File: src/rtl/cpu_amo_bank_sched_pkg.sv
// rtl/cpu_amo_bank_sched_pkg.sv - shared configuration and request payload types for the AMO bank scheduler
package cpu_amo_bank_sched_pkg;

  localparam int CFG_CPU_PORT_CNT  = 8;
  localparam int CFG_AMO_MAX_OUTST = 4;
  localparam int CPU_ID_W          = $clog2(CFG_CPU_PORT_CNT);

  typedef enum logic [1:0] {
    AMO_ADD  = 2'd0,
    AMO_SWAP = 2'd1,
    AMO_AND  = 2'd2,
    AMO_OR   = 2'd3
  } amo_op_e;

  typedef struct packed {
    logic [CPU_ID_W-1:0] cpu_noc_id;
    logic [3:0]          tid;
  } req_tid_t;

  typedef struct packed {
    amo_op_e     op;
    logic [31:0] addr;
    logic [31:0] data;
    req_tid_t    req_tid;
  } cpu_cache_if_req_t;

endpackage

File: src/rtl/cpu_amo_bank_sched_if.sv
// rtl/cpu_amo_bank_sched_if.sv - CPU request, L2 request and L2 response signals of one bank scheduler
interface cpu_amo_bank_sched_if
  import cpu_amo_bank_sched_pkg::*;
#(
  parameter int CPU_PORT_CNT = CFG_CPU_PORT_CNT
) ();

  localparam int ID_W = $clog2(CPU_PORT_CNT);

  logic [CPU_PORT_CNT-1:0]              req_valid;
  logic [CPU_PORT_CNT-1:0]              req_ready;
  cpu_cache_if_req_t [CPU_PORT_CNT-1:0] req_info;
  logic                                 l2_req_valid;
  logic                                 l2_req_ready;
  cpu_cache_if_req_t                    l2_req;
  logic                                 l2_resp_valid;
  logic [ID_W-1:0]                      l2_resp_cpu_id;

  modport master (
    output req_valid, req_info, l2_req_ready, l2_resp_valid, l2_resp_cpu_id,
    input  req_ready, l2_req_valid, l2_req
  );

  modport slave (
    input  req_valid, req_info, l2_req_ready, l2_resp_valid, l2_resp_cpu_id,
    output req_ready, l2_req_valid, l2_req
  );

endinterface

File: src/rtl/cpu_amo_rr_pick.sv
// rtl/cpu_amo_rr_pick.sv - rotate-priority picker: first eligible index at or after the pointer
module cpu_amo_rr_pick #(
  parameter  int N  = 8,
  localparam int IW = $clog2(N)
) (
  input  logic [N-1:0]  elig,
  input  logic [IW-1:0] ptr,
  output logic [N-1:0]  grant_oh,
  output logic [IW-1:0] grant_idx,
  output logic          grant_any
);

  int idx;

  // Walk the requesters starting at ptr, wrapping, and take the first eligible one
  always_comb begin
    grant_oh  = '0;
    grant_idx = '0;
    grant_any = 1'b0;
    idx       = 0;
    for (int k = 0; k < N; k++) begin
      idx = int'(ptr) + k;
      if (idx >= N) idx = idx - N;
      if (!grant_any && elig[idx]) begin
        grant_any     = 1'b1;
        grant_oh[idx] = 1'b1;
        grant_idx     = IW'(idx);
      end
    end
  end

endmodule

File: src/rtl/cpu_amo_bank_sched.sv
// rtl/cpu_amo_bank_sched.sv - per-bank AMO-store scheduler: round-robin with grant lock, credits, output register
module cpu_amo_bank_sched
  import cpu_amo_bank_sched_pkg::*;
#(
  parameter  int CPU_PORT_CNT = CFG_CPU_PORT_CNT,
  parameter  int MAX_OUTST    = CFG_AMO_MAX_OUTST,
  localparam int CNT_W        = $clog2(MAX_OUTST + 1),
  localparam int IDX_W        = $clog2(CPU_PORT_CNT)
) (
  input  logic                                 clk,
  input  logic                                 rstn,
  cpu_amo_bank_sched_if.slave                  bus,
  output logic [CPU_PORT_CNT-1:0][CNT_W-1:0]   outst_cnt,
  output logic                                 credit_err
);

  logic [CPU_PORT_CNT-1:0] elig;
  logic [CPU_PORT_CNT-1:0] pick_oh;
  logic [CPU_PORT_CNT-1:0] sel_oh;
  logic [CPU_PORT_CNT-1:0] inc;
  logic [CPU_PORT_CNT-1:0] dec;
  logic [CPU_PORT_CNT-1:0] uflow;
  logic [IDX_W-1:0]        rr_ptr;
  logic [IDX_W-1:0]        pick_idx;
  logic [IDX_W-1:0]        lock_idx;
  logic [IDX_W-1:0]        sel_idx;
  logic                    pick_any;
  logic                    lock;
  logic                    sel_valid;
  logic                    load;
  logic                    resp_in_range;

  // A CPU competes only while it has a request and a free credit at this bank
  always_comb begin
    elig = '0;
    for (int i = 0; i < CPU_PORT_CNT; i++) begin
      elig[i] = bus.req_valid[i] & (outst_cnt[i] < CNT_W'(MAX_OUTST));
    end
  end

  cpu_amo_rr_pick #(
    .N (CPU_PORT_CNT)
  ) u_pick (
    .elig      (elig),
    .ptr       (rr_pointer_q()),
    .grant_oh  (pick_oh),
    .grant_idx (pick_idx),
    .grant_any (pick_any)
  );

  function automatic logic [IDX_W-1:0] rr_pointer_q();
    return rr_ptr;
  endfunction

  // A stalled grant stays on its index until it handshakes, even if the picker would now choose another
  always_comb begin
    sel_idx   = pick_idx;
    sel_oh    = pick_oh;
    sel_valid = pick_any;
    if (lock && elig[lock_idx]) begin
      sel_idx   = lock_idx;
      sel_oh    = CPU_PORT_CNT'(1) << lock_idx;
      sel_valid = 1'b1;
    end
  end

  assign load          = (~bus.l2_req_valid | bus.l2_req_ready) & sel_valid;
  assign bus.req_ready = load ? sel_oh : '0;
  assign resp_in_range = ({1'b0, bus.l2_resp_cpu_id} < (IDX_W + 1)'(CPU_PORT_CNT));

  // Per-CPU credit events: issue on input handshake, return on an in-range response
  always_comb begin
    inc   = '0;
    dec   = '0;
    uflow = '0;
    for (int i = 0; i < CPU_PORT_CNT; i++) begin
      inc[i]   = bus.req_valid[i] & bus.req_ready[i];
      dec[i]   = bus.l2_resp_valid & resp_in_range & (bus.l2_resp_cpu_id == IDX_W'(i));
      uflow[i] = dec[i] & ~inc[i] & (outst_cnt[i] == '0);
    end
  end

  // Output register, rotate pointer and grant lock
  always_ff @(posedge clk or negedge rstn) begin
    if (!rstn) begin
      bus.l2_req_valid <= 1'b0;
      bus.l2_req       <= '0;
      rr_ptr           <= '0;
      lock             <= 1'b0;
      lock_idx         <= '0;
    end else begin
      if (load) begin
        bus.l2_req       <= bus.req_info[sel_idx];
        bus.l2_req_valid <= 1'b1;
        rr_ptr           <= (sel_idx == IDX_W'(CPU_PORT_CNT - 1)) ? '0 : sel_idx + IDX_W'(1);
      end else if (bus.l2_req_ready) begin
        bus.l2_req_valid <= 1'b0;
      end
      lock <= sel_valid & ~load;
      if (sel_valid && !load) lock_idx <= sel_idx;
    end
  end

  // Outstanding counters; a simultaneous issue and return cancel out, and zero never wraps
  always_ff @(posedge clk or negedge rstn) begin
    if (!rstn) begin
      outst_cnt <= '0;
    end else begin
      for (int i = 0; i < CPU_PORT_CNT; i++) begin
        if (inc[i] && !dec[i]) begin
          outst_cnt[i] <= outst_cnt[i] + CNT_W'(1);
        end else if (dec[i] && !inc[i] && outst_cnt[i] != '0) begin
          outst_cnt[i] <= outst_cnt[i] - CNT_W'(1);
        end
      end
    end
  end

  // Sticky flag for responses that return a credit nobody holds or name a non-existent CPU
  always_ff @(posedge clk or negedge rstn) begin
    if (!rstn) begin
      credit_err <= 1'b0;
    end else if (bus.l2_resp_valid && (!resp_in_range || (|uflow))) begin
      credit_err <= 1'b1;
    end
  end

endmodule
File: src/flat_wrapper.sv
// flat-port wrapper written by rule: the top's interface ports become plain ports
module cpu_amo_bank_sched_flat import cpu_amo_bank_sched_pkg::*;
#(
  parameter  int CPU_PORT_CNT = CFG_CPU_PORT_CNT,
  parameter  int MAX_OUTST    = CFG_AMO_MAX_OUTST,
  localparam int CNT_W        = $clog2(MAX_OUTST + 1),
  localparam int IDX_W        = $clog2(CPU_PORT_CNT)
)
  (clk, rstn, outst_cnt, credit_err, bus_req_valid, bus_req_info, bus_l2_req_ready, bus_l2_resp_valid, bus_l2_resp_cpu_id, bus_req_ready, bus_l2_req_valid, bus_l2_req);
  cpu_amo_bank_sched_if #(.CPU_PORT_CNT(CPU_PORT_CNT)) bus_i ();
  input  logic clk;
  input  logic rstn;
  output logic [CPU_PORT_CNT-1:0][CNT_W-1:0] outst_cnt;
  output logic credit_err;
  input wire logic [$bits(bus_i.req_valid)-1:0] bus_req_valid;
  input wire logic [$bits(bus_i.req_info)-1:0] bus_req_info;
  input wire logic [$bits(bus_i.l2_req_ready)-1:0] bus_l2_req_ready;
  input wire logic [$bits(bus_i.l2_resp_valid)-1:0] bus_l2_resp_valid;
  input wire logic [$bits(bus_i.l2_resp_cpu_id)-1:0] bus_l2_resp_cpu_id;
  output wire logic [$bits(bus_i.req_ready)-1:0] bus_req_ready;
  output wire logic [$bits(bus_i.l2_req_valid)-1:0] bus_l2_req_valid;
  output wire logic [$bits(bus_i.l2_req)-1:0] bus_l2_req;
  assign bus_i.req_valid = bus_req_valid;
  assign bus_i.req_info = bus_req_info;
  assign bus_i.l2_req_ready = bus_l2_req_ready;
  assign bus_i.l2_resp_valid = bus_l2_resp_valid;
  assign bus_i.l2_resp_cpu_id = bus_l2_resp_cpu_id;
  assign bus_req_ready = bus_i.req_ready;
  assign bus_l2_req_valid = bus_i.l2_req_valid;
  assign bus_l2_req = bus_i.l2_req;
  cpu_amo_bank_sched #(.CPU_PORT_CNT(CPU_PORT_CNT), .MAX_OUTST(MAX_OUTST)) u_core (.clk(clk), .rstn(rstn), .bus(bus_i), .outst_cnt(outst_cnt), .credit_err(credit_err));
endmodule
File: config.mk
export PLATFORM = asap7
export DESIGN_NAME = cpu_amo_bank_sched_flat
export DESIGN_NICKNAME = d
export VERILOG_FILES = /design/src/rtl/cpu_amo_bank_sched_pkg.sv /design/src/rtl/cpu_amo_bank_sched_if.sv /design/src/rtl/cpu_amo_rr_pick.sv /design/src/rtl/cpu_amo_bank_sched.sv /design/src/flat_wrapper.sv
export SDC_FILE = /design/constraint.sdc
export NUM_CORES = 1
export LEC_CHECK = 0
export ABC_AREA = 0
export ABC_CLOCK_PERIOD_IN_PS = 1030
export BUFFER_PORTS_ARGS = -buffer_cell BUFx2_ASAP7_75t_R
export CAP_MARGIN = 20
export CORE_AREA = 1 1 23 23.2
export CORNER = WC
export CTS_BUF_LIST = BUFx16f_ASAP7_75t_R
export DETAILED_ROUTE_END_ITERATION = 10
export DIE_AREA = 0 0 24 24.2
export PLACE_DENSITY = 0.79
export SETUP_SLACK_MARGIN = 50.0
export SYNTH_ARGS = -nofsm -noshare
export SYNTH_HDL_FRONTEND = slang
export SYNTH_SLANG_ARGS = --single-unit
export TNS_END_PERCENT = 10
File: constraint.sdc
# times in ps, capacitances in fF
create_clock -name clk -period 1030 [get_ports clk]
set_input_delay 206 -clock clk [delete_from_list [all_inputs] [get_ports clk]]
set_output_delay 206 -clock clk [all_outputs]
set_load 1 [all_outputs]
File: asap7_excerpts/config.mk
# Some lines of asap7/config.mk
# The design's config.mk overrides what is set with ?=.
export DONT_USE_CELLS          = *x1p*_ASAP7* *xp*_ASAP7*
export DONT_USE_CELLS          += SDF* ICG*
export MIN_ROUTING_LAYER       ?= M2
export MIN_CLK_ROUTING_LAYER   ?= M4
export MAX_ROUTING_LAYER       ?= M7
File: asap7_excerpts/tech.lef
# Some lines of asap7/lef/asap7_tech_1x_201209.lef
LAYER M1
  TYPE ROUTING ;
  DIRECTION VERTICAL ;
  PITCH 0.036 ;
  WIDTH 0.018 ;
END M1
LAYER M2
  TYPE ROUTING ;
  DIRECTION HORIZONTAL ;
  WIDTH 0.018 ;
  PITCH 0.045 0.036 ;
END M2
LAYER M3
  TYPE ROUTING ;
  DIRECTION VERTICAL ;
  PITCH 0.036 ;
  WIDTH 0.018 ;
END M3
LAYER M4
  TYPE ROUTING ;
  DIRECTION HORIZONTAL ;
  PITCH 0.048 ;
  WIDTH 0.024 ;
END M4
LAYER M5
  TYPE ROUTING ;
  DIRECTION VERTICAL ;
  PITCH 0.048 ;
  WIDTH 0.024 ;
END M5
LAYER M6
  TYPE ROUTING ;
  DIRECTION HORIZONTAL ;
  PITCH 0.064 ;
  WIDTH 0.032 ;
END M6
LAYER M7
  TYPE ROUTING ;
  DIRECTION VERTICAL ;
  PITCH 0.064 ;
  WIDTH 0.032 ;
  TYPE ROUTING ;
  DIRECTION VERTICAL ;
END M7
# Some lines of asap7/lef/asap7sc7p5t_28_R_1x_220121a.lef
SITE asap7sc7p5t
  CLASS CORE ;
  SIZE 0.054 BY 0.270 ;
END asap7sc7p5t
File: asap7_excerpts/setRC.tcl
# Some lines of asap7/setRC.tcl
# Resistance in kohm and capacitance in fF, per um of wire. Final timing uses extracted values instead.
set_layer_rc -layer M2 -resistance 4.62311E-02 -capacitance 1.84542E-01
set_layer_rc -layer M3 -resistance 3.63251E-02 -capacitance 1.53955E-01
set_layer_rc -layer M4 -resistance 2.03083E-02 -capacitance 1.89434E-01
set_layer_rc -layer M5 -resistance 1.93005E-02 -capacitance 1.71593E-01
set_layer_rc -layer M6 -resistance 1.18619E-02 -capacitance 1.76146E-01
set_layer_rc -layer M7 -resistance 1.25311E-02 -capacitance 1.47030E-01
set_wire_rc -signal -resistance 3.23151E-02 -capacitance 1.73323E-01
set_wire_rc -clock -resistance 5.13971E-02 -capacitance 1.44549E-01
File: asap7_excerpts/cells.lib
/* Parts of the Liberty data used for synthesis and timing (excerpt, values as in the source). It
   holds, for a selection of cell families, the type with the most instances after synthesis of the
   first run. It also covers part of the worst setup path after synthesis of the first run. Some of
   that path's arcs have their delay table, with only the index points near the path's slews and
   loads. Where several tables fit an arc's edges, the slowest sets its delay; tables that set no
   delay on this path are left out. All files have the units and conditions of the first. Other
   cells, attributes and tables are omitted. */
/* asap7/lib/NLDM/asap7sc7p5t_AO_RVT_SS_nldm_211120.lib.gz */
library (asap7sc7p5t_AO_RVT_SS_nldm_211120) {
  delay_model : table_lookup;
  capacitive_load_unit (1,ff);
  leakage_power_unit : "1pW";
  time_unit : "1ps";
  voltage_unit : "1V";
  nom_temperature : 100;
  nom_voltage : 0.63;
  operating_conditions (PVT_0P63V_100C) {
    process : 1;
    temperature : 100;
    voltage : 0.63;
  }
  lu_table_template (delay_template_7x7_x1) {
    variable_1 : input_net_transition;
    variable_2 : total_output_net_capacitance;
  }
  cell (AO21x1_ASAP7_75t_R) {
    area : 0.08748;
    leakage_power () {
      value : 1595.57;
    }
    pin (Y) {
      direction : output;
      function : "(A1 * A2) + (B)";
      max_capacitance : 46.08;
    }
    pin (A1) {
      direction : input;
      capacitance : 0.514506;
    }
    pin (A2) {
      direction : input;
      capacitance : 0.528252;
    }
    pin (B) {
      direction : input;
      capacitance : 0.529141;
    }
  }
  cell (AO221x2_ASAP7_75t_R) {
    area : 0.16038;
    pin (Y) {
      direction : output;
      function : "(A1 * A2) + (B1 * B2) + (C)";
      max_capacitance : 92.16;
      timing () {
        related_pin : "C";
        timing_sense : positive_unate;
        timing_type : combinational;
        when : "(A1 * !A2 * B1 * !B2)";
        cell_fall (delay_template_7x7_x1) {
          index_1 ("20, 40, 80");
          index_2 ("2.88, 5.76, 11.52");
          values ( \
            "64.7743, 74.9295, 91.6778", \
            "69.2186, 79.4233, 96.1649", \
            "77.968, 88.1433, 104.862" \
          );
        }
      }
    }
    pin (A1) {
      direction : input;
      capacitance : 0.436488;
    }
    pin (A2) {
      direction : input;
      capacitance : 0.404571;
    }
    pin (B1) {
      direction : input;
      capacitance : 0.483565;
    }
    pin (B2) {
      direction : input;
      capacitance : 0.450588;
    }
    pin (C) {
      direction : input;
      capacitance : 0.447812;
    }
  }
}
/* asap7/lib/NLDM/asap7sc7p5t_INVBUF_RVT_SS_nldm_220122.lib.gz */
library (asap7sc7p5t_INVBUF_RVT_SS_nldm_211120) {
  lu_table_template (delay_template_7x7_x1) {
    variable_1 : input_net_transition;
    variable_2 : total_output_net_capacitance;
  }
  cell (BUFx2_ASAP7_75t_R) {
    area : 0.0729;
    leakage_power () {
      value : 1885.9;
    }
    pin (Y) {
      direction : output;
      function : "A";
      max_capacitance : 92.16;
    }
    pin (A) {
      direction : input;
      capacitance : 0.5065;
    }
  }
  cell (BUFx3_ASAP7_75t_R) {
    area : 0.08748;
    pin (Y) {
      direction : output;
      function : "A";
      max_capacitance : 92.16;
      timing () {
        related_pin : "A";
        timing_sense : positive_unate;
        timing_type : combinational;
        cell_fall (delay_template_7x7_x1) {
          index_1 ("40, 80");
          index_2 ("2.88, 5.76, 11.52");
          values ( \
            "40.4033, 46.0787, 56.0753", \
            "51.3206, 57.2445, 67.4644" \
          );
        }
      }
    }
    pin (A) {
      direction : input;
      capacitance : 0.587707;
    }
  }
  cell (INVx1_ASAP7_75t_R) {
    area : 0.04374;
    leakage_power () {
      value : 707.158;
    }
    pin (Y) {
      direction : output;
      function : "!A";
      max_capacitance : 46.08;
    }
    pin (A) {
      direction : input;
      capacitance : 0.578766;
    }
  }
}
/* asap7/lib/NLDM/asap7sc7p5t_OA_RVT_SS_nldm_211120.lib.gz */
library (asap7sc7p5t_OA_RVT_SS_nldm_211120) {
  lu_table_template (delay_template_7x7_x1) {
    variable_1 : input_net_transition;
    variable_2 : total_output_net_capacitance;
  }
  cell (OA211x2_ASAP7_75t_R) {
    area : 0.11664;
    pin (Y) {
      direction : output;
      function : "(A1 * B * C) + (A2 * B * C)";
      max_capacitance : 92.16;
      timing () {
        related_pin : "C";
        timing_sense : positive_unate;
        timing_type : combinational;
        when : "(A1 * A2 * B)";
        cell_fall (delay_template_7x7_x1) {
          index_1 ("20, 40");
          index_2 ("1.44, 2.88");
          values ( \
            "60.2558, 66.5479", \
            "67.6786, 73.9354" \
          );
        }
      }
    }
    pin (A1) {
      direction : input;
      capacitance : 0.452518;
    }
    pin (A2) {
      direction : input;
      capacitance : 0.481403;
    }
    pin (B) {
      direction : input;
      capacitance : 0.364942;
    }
    pin (C) {
      direction : input;
      capacitance : 0.375156;
    }
  }
}
/* asap7/lib/NLDM/asap7sc7p5t_SEQ_RVT_SS_nldm_220123.lib */
library (asap7sc7p5t_SEQ_RVT_SS_nldm_220123) {
  cell (DFFASRHQNx1_ASAP7_75t_R) {
    area : 0.37908;
    leakage_power () {
      value : 4004.39;
    }
    pin (QN) {
      direction : output;
      function : "IQN";
      max_capacitance : 46.08;
    }
    pin (CLK) {
      direction : input;
      capacitance : 0.433982;
    }
    pin (D) {
      direction : input;
      capacitance : 0.527811;
    }
    pin (RESETN) {
      direction : input;
      capacitance : 0.704025;
    }
    pin (SETN) {
      direction : input;
      capacitance : 1.02641;
    }
    ff (IQN,IQNN) {
      clear : "!SETN";
      clocked_on : "CLK";
      next_state : "!D";
      preset : "!RESETN";
    }
  }
}
/* asap7/lib/NLDM/asap7sc7p5t_SIMPLE_RVT_SS_nldm_211120.lib.gz */
library (asap7sc7p5t_SIMPLE_RVT_SS_nldm_211120) {
  lu_table_template (delay_template_7x7_x1) {
    variable_1 : input_net_transition;
    variable_2 : total_output_net_capacitance;
  }
  cell (AND2x2_ASAP7_75t_R) {
    area : 0.08748;
    leakage_power () {
      value : 2258.46;
    }
    pin (Y) {
      direction : output;
      function : "(A * B)";
      max_capacitance : 92.16;
      timing () {
        related_pin : "B";
        timing_sense : positive_unate;
        timing_type : combinational;
        cell_rise (delay_template_7x7_x1) {
          index_1 ("5, 10");
          index_2 ("1.44, 2.88");
          values ( \
            "27.9971, 33.6814", \
            "29.6422, 35.3243" \
          );
        }
      }
    }
    pin (A) {
      direction : input;
      capacitance : 0.447496;
    }
    pin (B) {
      direction : input;
      capacitance : 0.490388;
    }
  }
  cell (OR4x1_ASAP7_75t_R) {
    area : 0.10206;
    pin (Y) {
      direction : output;
      function : "(A) + (B) + (C) + (D)";
      max_capacitance : 46.08;
      timing () {
        related_pin : "C";
        timing_sense : positive_unate;
        timing_type : combinational;
        cell_fall (delay_template_7x7_x1) {
          index_1 ("10, 20, 40");
          index_2 ("0.72, 1.44, 2.88");
          values ( \
            "56.8317, 63.1459, 73.2411", \
            "58.7006, 65.0076, 75.1061", \
            "62.1578, 68.4598, 78.5703" \
          );
        }
      }
    }
    pin (A) {
      direction : input;
      capacitance : 0.553988;
    }
    pin (B) {
      direction : input;
      capacitance : 0.50988;
    }
    pin (C) {
      direction : input;
      capacitance : 0.505853;
    }
    pin (D) {
      direction : input;
      capacitance : 0.524946;
    }
  }
}
==> Yosys cells after proc, flatten, opt, wreduce, memory -nomap -nowiden <==
Index checks and enable logic that the tools add are counted.
{ "classes": {"addsub": 32, "multipliers": 0, "div_mod_pow": 0, "n_lt_le_gt_ge": 34, "n_eq_ne": 8, "shift": 1, "n_mux": 99, "bitwise": 60, "n_reduce_logical": 93} }
{ "ops": {"columns": ["operator", "n"], "rows": [
  ["32-bit by 1-bit >= comparator with 1-bit output, second input constant", 8],
  ["32-bit by 5-bit < comparator with 1-bit output, second input constant", 8],
  ["32-bit two-way mux", 8],
  ["73-bit binary-select mux with 3-bit select", 1],
  ["8-bit two-way mux", 10],
  ["3-bit two-way mux", 26],
  ["73-bit two-way mux", 1],
  ["8-bit OR", 7],
  ["1-bit bitwise AND", 42],
  ["1-bit logical AND", 42],
  ["1-bit two-way mux", 36],
  ["4-bit by 4-bit subtractor with 5-bit output, second input constant", 7],
  ["4-bit >= comparator, second input constant", 7],
  ["3-bit by 1-bit adder with 3-bit output, second input constant", 9],
  ["1-bit binary-select mux with 3-bit select", 9],
  ["3-bit zero test", 9],
  ["1-bit demux with 3-bit select", 8],
  ["1-bit zero test", 24],
  ["3-bit < comparator, second input constant", 8],
  ["3-bit nonzero test", 8],
  ["3-bit by 1-bit subtractor with 3-bit output, second input constant", 8],
  ["2-bit nonzero test", 9],
  ["3-bit by 3-bit adder with 4-bit output, second input constant", 4],
  ["3-bit equality test, second input constant", 5],
  ["11 further kinds", 23]
]} }
{ "word_totals": {"regBits": 106, "latchBits": 0, "ram_bits": 0, "mem_bits_ro": 0, "in_bits": 599, "out_inout_bits": 107, "word_cells": 345, "mem_count": 0} }

==> Depth between registers and ports, before layout <==
Gate-level depths: netlist of the first run.
{ "depth": {"word_depth": 36, "depth_mapped": 18, "mapped_depth_nobuf": 11} }

==> Hierarchy <==
From an unflattened synthesis of the first run, not the netlist that was laid out.
{ "unflattened": {"cells_unflattened": 1631, "area_unflattened_um2": 197.996} }
{ "by_module_without_submodules": {"columns": ["mod", "instances", "cells_per_inst", "area_per_inst_um2"], "rows": [
  ["cpu_amo_bank_sched", 1, 1438, 176.462],
  ["cpu_amo_rr_pick", 1, 193, 21.535]
]} }

==> Least setup slack after synthesis of the first run <==
OpenSTA, ideal clock, no wires.
{ "synth_path": {"path_type": "input-to-output", "start": "input port bus_req_valid[2]", "end": "output port bus_req_ready[7]", "arrival_time_ps": 742.7, "slack_ps": 81.3, "path_stages": 13, "path_buffers": 3, "path_cell_list": "AND2x2 > AOI211x1 > AO221x2 > OA211x2 > BUFx6f > AND4x2 > OR4x1 > OAI21x1 > AOI21x1 > BUFx3 > BUFx2 > NAND2x1 > NOR2x1"} }
{ "synth_via": {"elab_chain_len": 29, "word_cells_on_any_way": 69, "cone_classes": "mux (45); bitwise (9); reduce/logical (15)"} }
{ "synth_lines": {"columns": ["element", "line", "source"], "rows": [
  ["start, declared", "flat_wrapper.sv:15", "input wire logic [$bits(bus_i.req_valid)-1:0] bus_req_valid;"],
  ["1-bit bitwise AND *", "cpu_amo_bank_sched.sv:37", "elig[i] = bus.req_valid[i] & (outst_cnt[i] < CNT_W'(MAX_OUTST));"],
  ["1-bit binary-select mux with 3-bit select", "cpu_amo_rr_pick.sv:24", "if (!grant_any && elig[idx]) begin"],
  ["1-bit two-way mux (implied by the code) (2 in a row)", "cpu_amo_rr_pick.sv:24", null],
  ["1-bit two-way mux", "cpu_amo_rr_pick.sv:24", null],
  ["1-bit zero test", "cpu_amo_rr_pick.sv:24", null],
  ["1-bit logical AND", "cpu_amo_rr_pick.sv:24", null],
  ["1-bit two-way mux", "cpu_amo_rr_pick.sv:24", null],
  ["1-bit zero test", "cpu_amo_rr_pick.sv:24", null],
  ["(+12 left out)", null, null],
  ["1-bit logical AND", "cpu_amo_rr_pick.sv:24", null],
  ["1-bit two-way mux", "cpu_amo_rr_pick.sv:24", null],
  ["1-bit zero test", "cpu_amo_rr_pick.sv:24", null],
  ["1-bit logical AND", "cpu_amo_rr_pick.sv:24", null],
  ["1-bit two-way mux", "cpu_amo_rr_pick.sv:24", null],
  ["1-bit two-way mux", "cpu_amo_bank_sched.sv:60", "if (lock && elig[lock_idx]) begin"],
  ["1-bit bitwise AND", "cpu_amo_bank_sched.sv:67", "assign load = (~bus.l2_req_valid | bus.l2_req_ready) & sel_valid;"],
  ["8-bit two-way mux *", "cpu_amo_bank_sched.sv:68", "assign bus.req_ready = load ? sel_oh : '0;"],
  ["end, declared", "flat_wrapper.sv:20", "output wire logic [$bits(bus_i.req_ready)-1:0] bus_req_ready;"]
]} }
Mark *: on every way between the ends. The rest lies on a longest branch, timed or not. The select of a mux whose other input is x is not followed.

==> Worst setup path in the final report of the first run <==
{ "layout_path": {"start": "register u_core.rr_ptr[2]", "end": "output port bus_req_ready[2]"} }
{ "layout_via": {"elab_chain_len": 30, "word_cells_on_any_way": 136, "cone_classes": "add/sub (15); order compare (24); mux (67); bitwise (8); reduce/logical (22)"} }
{ "layout_lines": {"columns": ["element", "line", "source"], "rows": [
  ["start, declared", "cpu_amo_bank_sched.sv:23", "logic [IDX_W-1:0] rr_ptr;"],
  ["start signal, assigned", "cpu_amo_bank_sched.sv:95", "rr_ptr <= (sel_idx == IDX_W'(CPU_PORT_CNT - 1)) ? '0 : sel_idx + IDX_W'(1);"],
  ["branches (longest 29 deep; another with 32-bit by 1-bit >= comparator with 1-bit output)", null, null],
  ["8-bit two-way mux *", "cpu_amo_bank_sched.sv:68", null]
]} }
Mark *: on every way between the ends. The select of a mux whose other input is x is not followed.

==> The excerpt's cells in the synthesized netlist of the first run <==
{ "synth_cells_by_type": {"columns": ["lib_cell", "n", "area_um2"], "rows": [
  ["AND2x2", 329, 28.781],
  ["AO21x1", 193, 16.884],
  ["INVx1", 123, 5.380],
  ["BUFx2", 117, 8.529],
  ["DFFASRHQNx1", 106, 40.182],
  ["BUFx3", 32, 2.799],
  ["OA211x2", 18, 2.100],
  ["OR4x1", 8, 0.816],
  ["AO221x2", 1, 0.160],
  ["other types (38)", 738, 114.555],
  ["all cells", 1665, 220.187]
]} }

==> Worst setup path after synthesis of the first run, arc by arc <==
OpenSTA, ideal clock, no wires.
{ "synth_launch": {"path_type": "input-to-output", "port_arrival_ps": 206.0} }
{ "synth_path_arcs": {"columns": ["lib_cell", "pins", "edge_in_out", "input_slew_ps", "fanout", "load_fF", "cell_delay_ps"], "rows": [
  ["AND2x2", "B->Y", "rise->rise", 0.0, 4, 2.38, 30.1],
  ["AOI211x1", "A2->Y", "rise->fall", 26.3, 2, 1.27, 32.6],
  ["AO221x2", "C->Y", "fall->fall", 46.3, 5, 3.75, 73.7],
  ["OA211x2", "C->Y", "fall->fall", 35.5, 1, 1.12, 64.6],
  ["BUFx6f", "A->Y", "fall->fall", 22.9, 9, 4.60, 31.8],
  ["AND4x2", "D->Y", "fall->fall", 15.2, 6, 2.59, 34.4],
  ["OR4x1", "C->Y", "fall->fall", 19.6, 1, 1.17, 62.5],
  ["OAI21x1", "B->Y", "fall->rise", 27.8, 3, 2.34, 21.6],
  ["AOI21x1", "A2->Y", "rise->fall", 45.3, 6, 3.12, 31.8],
  ["BUFx3", "A->Y", "fall->fall", 41.6, 10, 5.31, 45.6],
  ["BUFx2", "A->Y", "fall->fall", 25.4, 10, 5.66, 47.1],
  ["NAND2x1", "B->Y", "fall->rise", 35.1, 3, 2.33, 33.7],
  ["NOR2x1", "A->Y", "rise->fall", 46.9, 1, 1.00, 27.1]
]} }
{ "synth_capture": {"arrival_time_ps": 742.7, "required_ps": 824.0, "slack_ps": 81.3} }

==> impl_metrics.toml, run 1 <==
[synth]
yosysWarnings = 1
synthCells = 1665
netlist.area_leader.share_pct = 18.25
synth_largest_area_cell = "DFFASRHQNx1"
ys_ff_latch = 106
ys_types = 47
avgSynthCellArea_um2 = 0.1322
synth_area_um2 = 220.2
ys_seq_area_share_pct = 18.25
synth_area_leaders = "DFFASRHQNx1 (18%), AND2x2 (13%), OA31x2 (8.1%)"

[place]
port_buffers = 705
placed_area_um2 = 271.9
dp_worst_setup_slack_ps = 67.39
globalplace.congestion = 0.6539
post-dp-hpwl_mm = 6.267

[critical_path]
critPathKind = "flop to primary output"
reg2reg_depth = 12
critPathCaptureType = "primary output"
crit_slowest_cell = "DFFASRHQNx1"
cp_max_fo = 21
path_cells = "BUFx4f > OR3x1 > NAND2x1 > AO211x2 > AND2x2 > AND5x2 > AND3x2 > AO221x1 > OAI21x1 > NAND2x1 > BUFx2"
worst_path_most_repeated_cell = "NAND2x1"
crit_arrival_ps = 756
cp_data_required_time_ps = 824
setup.worst_path.start_class = "flop"
max_stage_delay_ps = 102

[flow_run]
maxCapViolations = 0

[cts]
cts_made_buffers = 9
cts.sink_count = 106
cts_tree = "done"
clock_latency_ps = 72
clk_path_buf_depth = 2
cts-root-buf = "BUFx16f"
clkTransAtPathRegs_ps = 20
h-tree-depth = 3

[drt]
drt_iter0_markers = 433
route.vias.total = 21035
firstDrtPassIters = 4
wl_m2_mm = 2.308
final_antenna_net_count = 0
routed_wl_mm = 7.796
routedWlPerCell_um = 3.055
route.m3.wl_mm = 3.436
wl_m4_mm = 1.365
viasPerCell = 8.243
drc = 0

[layout]
n_antenna_cell = 0
syn_to_final_growth_pct = 25.61
drive_above_1_share_pct = 59.50
final_nets = 2984
final_area_um2 = 276.6

[floorplan]
dieWidth_um = 24
dieHeight_um = 24.20
fp.coreArea_um2 = 479.5
start_util_pct = 45.92
ios = 706
die_area_um2 = 580.8
rows = 81

[sta]
hold_slack_ps = 103.4
fmax_mhz = 1039
finalCritPeriodShare_pct = 93.44
fin_crit_ps = 962.4
hold_viol_final = 0
fin_tns_setup_ps = 0
rsz0062_at_grt = "no"
worst_pin_slew_ps = 309.5
setup_slack_ps = 67.58
clock_skew_ps = 6.720
slew-limit-headroom_pct = 3.295
slew_viol_final = 0
setup_violations = 0

[grt]
grt_max_degree = 100
grt_pass1_vias = 19602
grt_first_pass_wirelength_mm = 11.29
overflow = 0
track_usage_pct = 15.56

[hold_path]
min_path_type = "flop to flop"
whs_path_depth = 1

[status]
status = "finished clean"
## per-stage QoR
| stage | instances | utilization (%) |
|---|---|---|
| after floorplan | 1770 | - |
| after global placement | 2529 | 56.71 |
| after detailed placement | 2529 | 56.71 |
| after CTS | 2549 | 57.63 |
| after global routing | 2552 | 57.68 |
| final | 2552 | 57.68 |
## critical path: cells and delay by family, from the launching register on
kind                   cells  cell delay, ps
flip-flops                 1             102
AO/OA/AOI/OAI              3             135
AND/OR/NAND/NOR            6             340
buffers and inverters      2             102
## flip-flops by register name (all words and copies together), names as in the netlist
signal	cells
u_core.bus.l2_req	73
u_core.lock	1
u_core.outst_cnt	24
u_core.rr_ptr	3
u_core.credit_err	1
u_core.bus.l2_req_valid	1
u_core.lock_idx	3
## cell usage in the layout, fill, tap and decap left out, types with 14 or more instances in the layout
| cell type | count |
|---|---|
| AO21x1 | 191 |
| INVx1 | 122 |
| OA211x2 | 18 |
| AOI211x1 | 85 |
| AOI221x1 | 76 |
| NAND2x1 | 37 |
| NOR2x1 | 19 |
| TIEHIx1 | 106 |
| DFFASRHQNx1 | 106 |
| AOI21x1 | 14 |
| OA21x2 | 17 |
| OA221x2 | 75 |
| AND2x2 | 329 |
| AOI22x1 | 80 |
| OA31x2 | 82 |
| AND3x1 | 32 |
| BUFx6f | 20 |
| BUFx2 | 736 |
| OR3x1 | 27 |
| OR2x2 | 84 |
## cell usage after synthesis (all sizes together)
library cell and count:
OAI21 13, AND5 6, OA221 75, OAI22 5, NOR2 19, NAND3 5, AOI211 85, AND4 12
OA22 3, OA211 18, AO221 11, AO211 2, AO32 10, AO31 1, NOR3 3, AO21 193
TIEHI 1, INV 124, NAND2 38, AOI22 80, AND2 329, DFFASRHQN 106, OA21 17, OR4 8
AND3 34, OR3 27, BUF 169, AO22 3, OA31 82, AOI21 14, OR2 84, XNOR2 11
OR5 1, AOI221 76
## area by class of cell
cell class / instances / area [µm²]
multi-input cells: 1265 / 159.2
repair buffers: 773 / 58.41
clock buffers: 9 / 2.887
fillers: 2354 / 202.9
tie cells: 106 / 4.636
inverters: 124 / 5.468
clock inverters: 7 / 1.064
well taps: 162 / 4.724
flip-flops and latches: 106 / 40.18
## worst paths after layout
check | endpoint | from | slack (ps)
setup / recovery | bus_req_ready[2] | u_core.rr_ptr[2] | 68
hold / removal | u_core.outst_cnt[17] | u_core.outst_cnt[15] | 103
setup reg to reg | u_core.bus.l2_req[55] | u_core.lock_idx[0] | 119
hold reg to reg | u_core.outst_cnt[17] | u_core.outst_cnt[15] | 103
max in group asynchronous | u_core.bus.l2_req[38] | rstn | 674
min in group asynchronous | u_core.outst_cnt[10] | rstn | 142
## cell families after synthesis
group,count (synthesis),share of synthesized area (%)
AO/OA/AOI/OAI,688,48.32
XOR/XNOR,11,0.8078
buffers and inverters,293,9.442
flip-flops,106,18.25
other,1,0.01986
AND/OR/NAND/NOR,566,23.16
## layer usage
layer	vias up	track usage, %
M1	7476	-
M2	10851	31.59
M3	2196	29.08
M4	508	8.792
M5	4	7.601
M6	0	0
M7	-	0
## repair_timing
item,4_1_cts,5_1_grt
hold buffers,0,0
endpoints found under the setup margin,7,3
resized for setup,2,3
setup buffers,4,3
pin swaps,0,1
Power of run 1 is not shown: default switching activity piles up to over one toggle a cycle in this logic, so the estimate is an artifact.
==> run 2: changes to the inputs <==
RECOVER_POWER = 100   (was default)
==> impl_metrics.toml, run 2 (synthesis results as in run 1) <==
[hold_path]
whs_path_depth = 1
hold_start = "u_core.outst_cnt[15]"
hold_end = "u_core.outst_cnt[17]"
min_path_type = "flop to flop"

[cts]
cts_tree = "done"
cts.sink_count = 106
clk_path_buf_depth = 2
clkTransAtPathRegs_ps = 20
cts_made_buffers = 9
holdBufCountCts = 0
cts-root-buf = "BUFx16f"
h-tree-depth = 3
clock_latency_ps = 73

[grt]
grt_max_degree = 100
grt_pass1_vias = 19602
track_usage_pct = 15.56
overflow = 0
grt_first_pass_wirelength_mm = 11.29

[layout]
fillers = 2358
layout_common_cells = "BUFx2 (742), AND2x2 (329), AO21x1 (192), INVx1 (122)"
n_antenna_cell = 0
final_nets = 2984
top_regs = "u_core.bus.l2_req: 73 flops, u_core.outst_cnt: 24 flops"
regMostFlops = "u_core.bus.l2_req"
syn_to_final_growth_pct = 25.43
drive_above_1_share_pct = 59.37
final_common_cell = "BUFx2"
largest_register_ffs = 73

[critical_path]
r2r_start = "u_core.rr_ptr[2]"
critical_path.top_delay_family = "simple AND/OR/NAND/NOR gates"
setup.worst_path.start_class = "flop"
crit_arrival_ps = 780
path_cells = "BUFx2 > OR3x1 > NAND2x1 > AO211x2 > AND2x2 > AND5x2 > AND3x2 > AO221x1 > OAI21x1 > NAND2x1 > BUFx2"
critPathKind = "flop to primary output"
reg2reg_depth = 14
rrSetupSlack_ps = 50
critPathCaptureType = "primary output"
timing.rr.end = "u_core.bus.l2_req[54]"
crit_slowest_cell = "DFFASRHQNx1"
max_stage_delay_ps = 98
cp_data_required_time_ps = 824
worst-path-buf-inv = 2
cp_max_fo = 21

[floorplan]
die_area_um2 = 580.8
ios = 706
dieHeight_um = 24.20
start_util_pct = 45.92
fp.coreArea_um2 = 479.5
dieWidth_um = 24
rows = 81

[sta]
clock_skew_ps = 6.981
rsz0062_at_grt = "no"
hold_viol_final = 0
fin_tns_setup_ps = 0
fmax_mhz = 1014
slew-limit-headroom_pct = -40.17
worst_pin_slew_ps = 448.5
finalCritPeriodShare_pct = 95.71
setup_violations = 0
fin_crit_ps = 985.8
slew_viol_final = 109

[drt]
viasPerCell = 8.240
final_antenna_net_count = 0
route.vias.total = 21029
routedWlPerCell_um = 3.057
firstDrtPassIters = 6
drt_iter0_markers = 439
drc = 0
routed_wl_mm = 7.801

[status]
violations = "max-slew violations"
status = "complete, but fails checks"

[place]
port_buffers = 705
globalplace.congestion = 0.6539
post-dp-hpwl_mm = 6.267

[flow_run]
maxCapViolations = 0
==> run 2: area by class of cell <==
| type | count | area [µm²] | share of cell area, % |
|---|---|---|---|
| inverter | 124 | 5.468 | 1.980 |
| timing repair buffer | 773 | 58.06 | 21.02 |
| clock buffer | 9 | 2.887 | 1.045 |
| tap | 162 | 4.724 | 1.710 |
| multi-input combinational | 1265 | 159.2 | 57.63 |
| tie | 106 | 4.636 | 1.679 |
| sequential | 106 | 40.18 | 14.55 |
| clock inverter | 7 | 1.064 | 0.3854 |
==> run 2: how the worst max path moves through the flow <==
stage | from | endpoint | cells past startpoint | slack [ps]
floorplan | bus_req_valid[2] | bus_req_ready[7] | 13 | 81
global placement | bus_req_valid[2] | u_core.bus.l2_req[60] | 14 | 78
detailed placement | bus_req_valid[2] | u_core.bus.l2_req[59] | 14 | 67
CTS | u_core.rr_ptr[2] | bus_req_ready[2] | 10 | 61
global route | u_core.rr_ptr[2] | bus_req_ready[2] | 11 | 27
finish | u_core.rr_ptr[2] | bus_req_ready[2] | 11 | 44
==> run 2: worst register-to-register path: cells and delay by family (launching register included) <==
| family | cells | stage delay (ps) |
|---|---|---|
| AOI/OAI and AO/OA | 7 | 393 |
| buffers and inverters | 3 | 251 |
| DFF | 1 | 92 |
| and+or+nand+nor | 4 | 213 |
==> run 2: timing repair <==
item / 4_1_cts / 5_1_grt
gates resized for setup: 2 / 3
setup endpoints to repair: 7 / 3
pin swaps: 0 / 1
setup buffers: 4 / 3
==> run 2: per-stage QoR <==
| stage | hold slack (ps) | utilization, % | area, µm² | std cells | setup WS [ps] |
|---|---|---|---|---|---|
| 2_1_floorplan | 92.59 | - | 224.8 | 1770 | 81.28 |
| 3_3_place_gp | 97.11 | 56.71 | 271.9 | 2529 | 78.21 |
| 3_5_place_dp | 101.2 | 56.71 | 271.9 | 2529 | 67.39 |
| 4_1_cts | 102.7 | 57.63 | 276.3 | 2549 | 61.11 |
| 5_1_grt | 106.5 | 57.60 | 276.2 | 2552 | 27.42 |
| 6_report | 102.4 | 57.60 | 276.2 | 2552 | 44.16 |
==> run 2: metal layers <==
| metal | routed length, µm | up-vias | track usage, % | part of all wire (%) |
|---|---|---|---|---|
| M7 | 0 | - | 0 | 0 |
| M6 | 0 | 0 | 0 | 0 |
| M5 | 683 | 0 | 7.601 | 8.8 |
| M4 | 1355 | 503 | 8.792 | 17 |
| M3 | 3437 | 2135 | 29.08 | 44 |
| M2 | 2324 | 10914 | 31.59 | 30 |
| M1 | - | 7477 | - | - |
Power of run 2 is left out for the same reason.
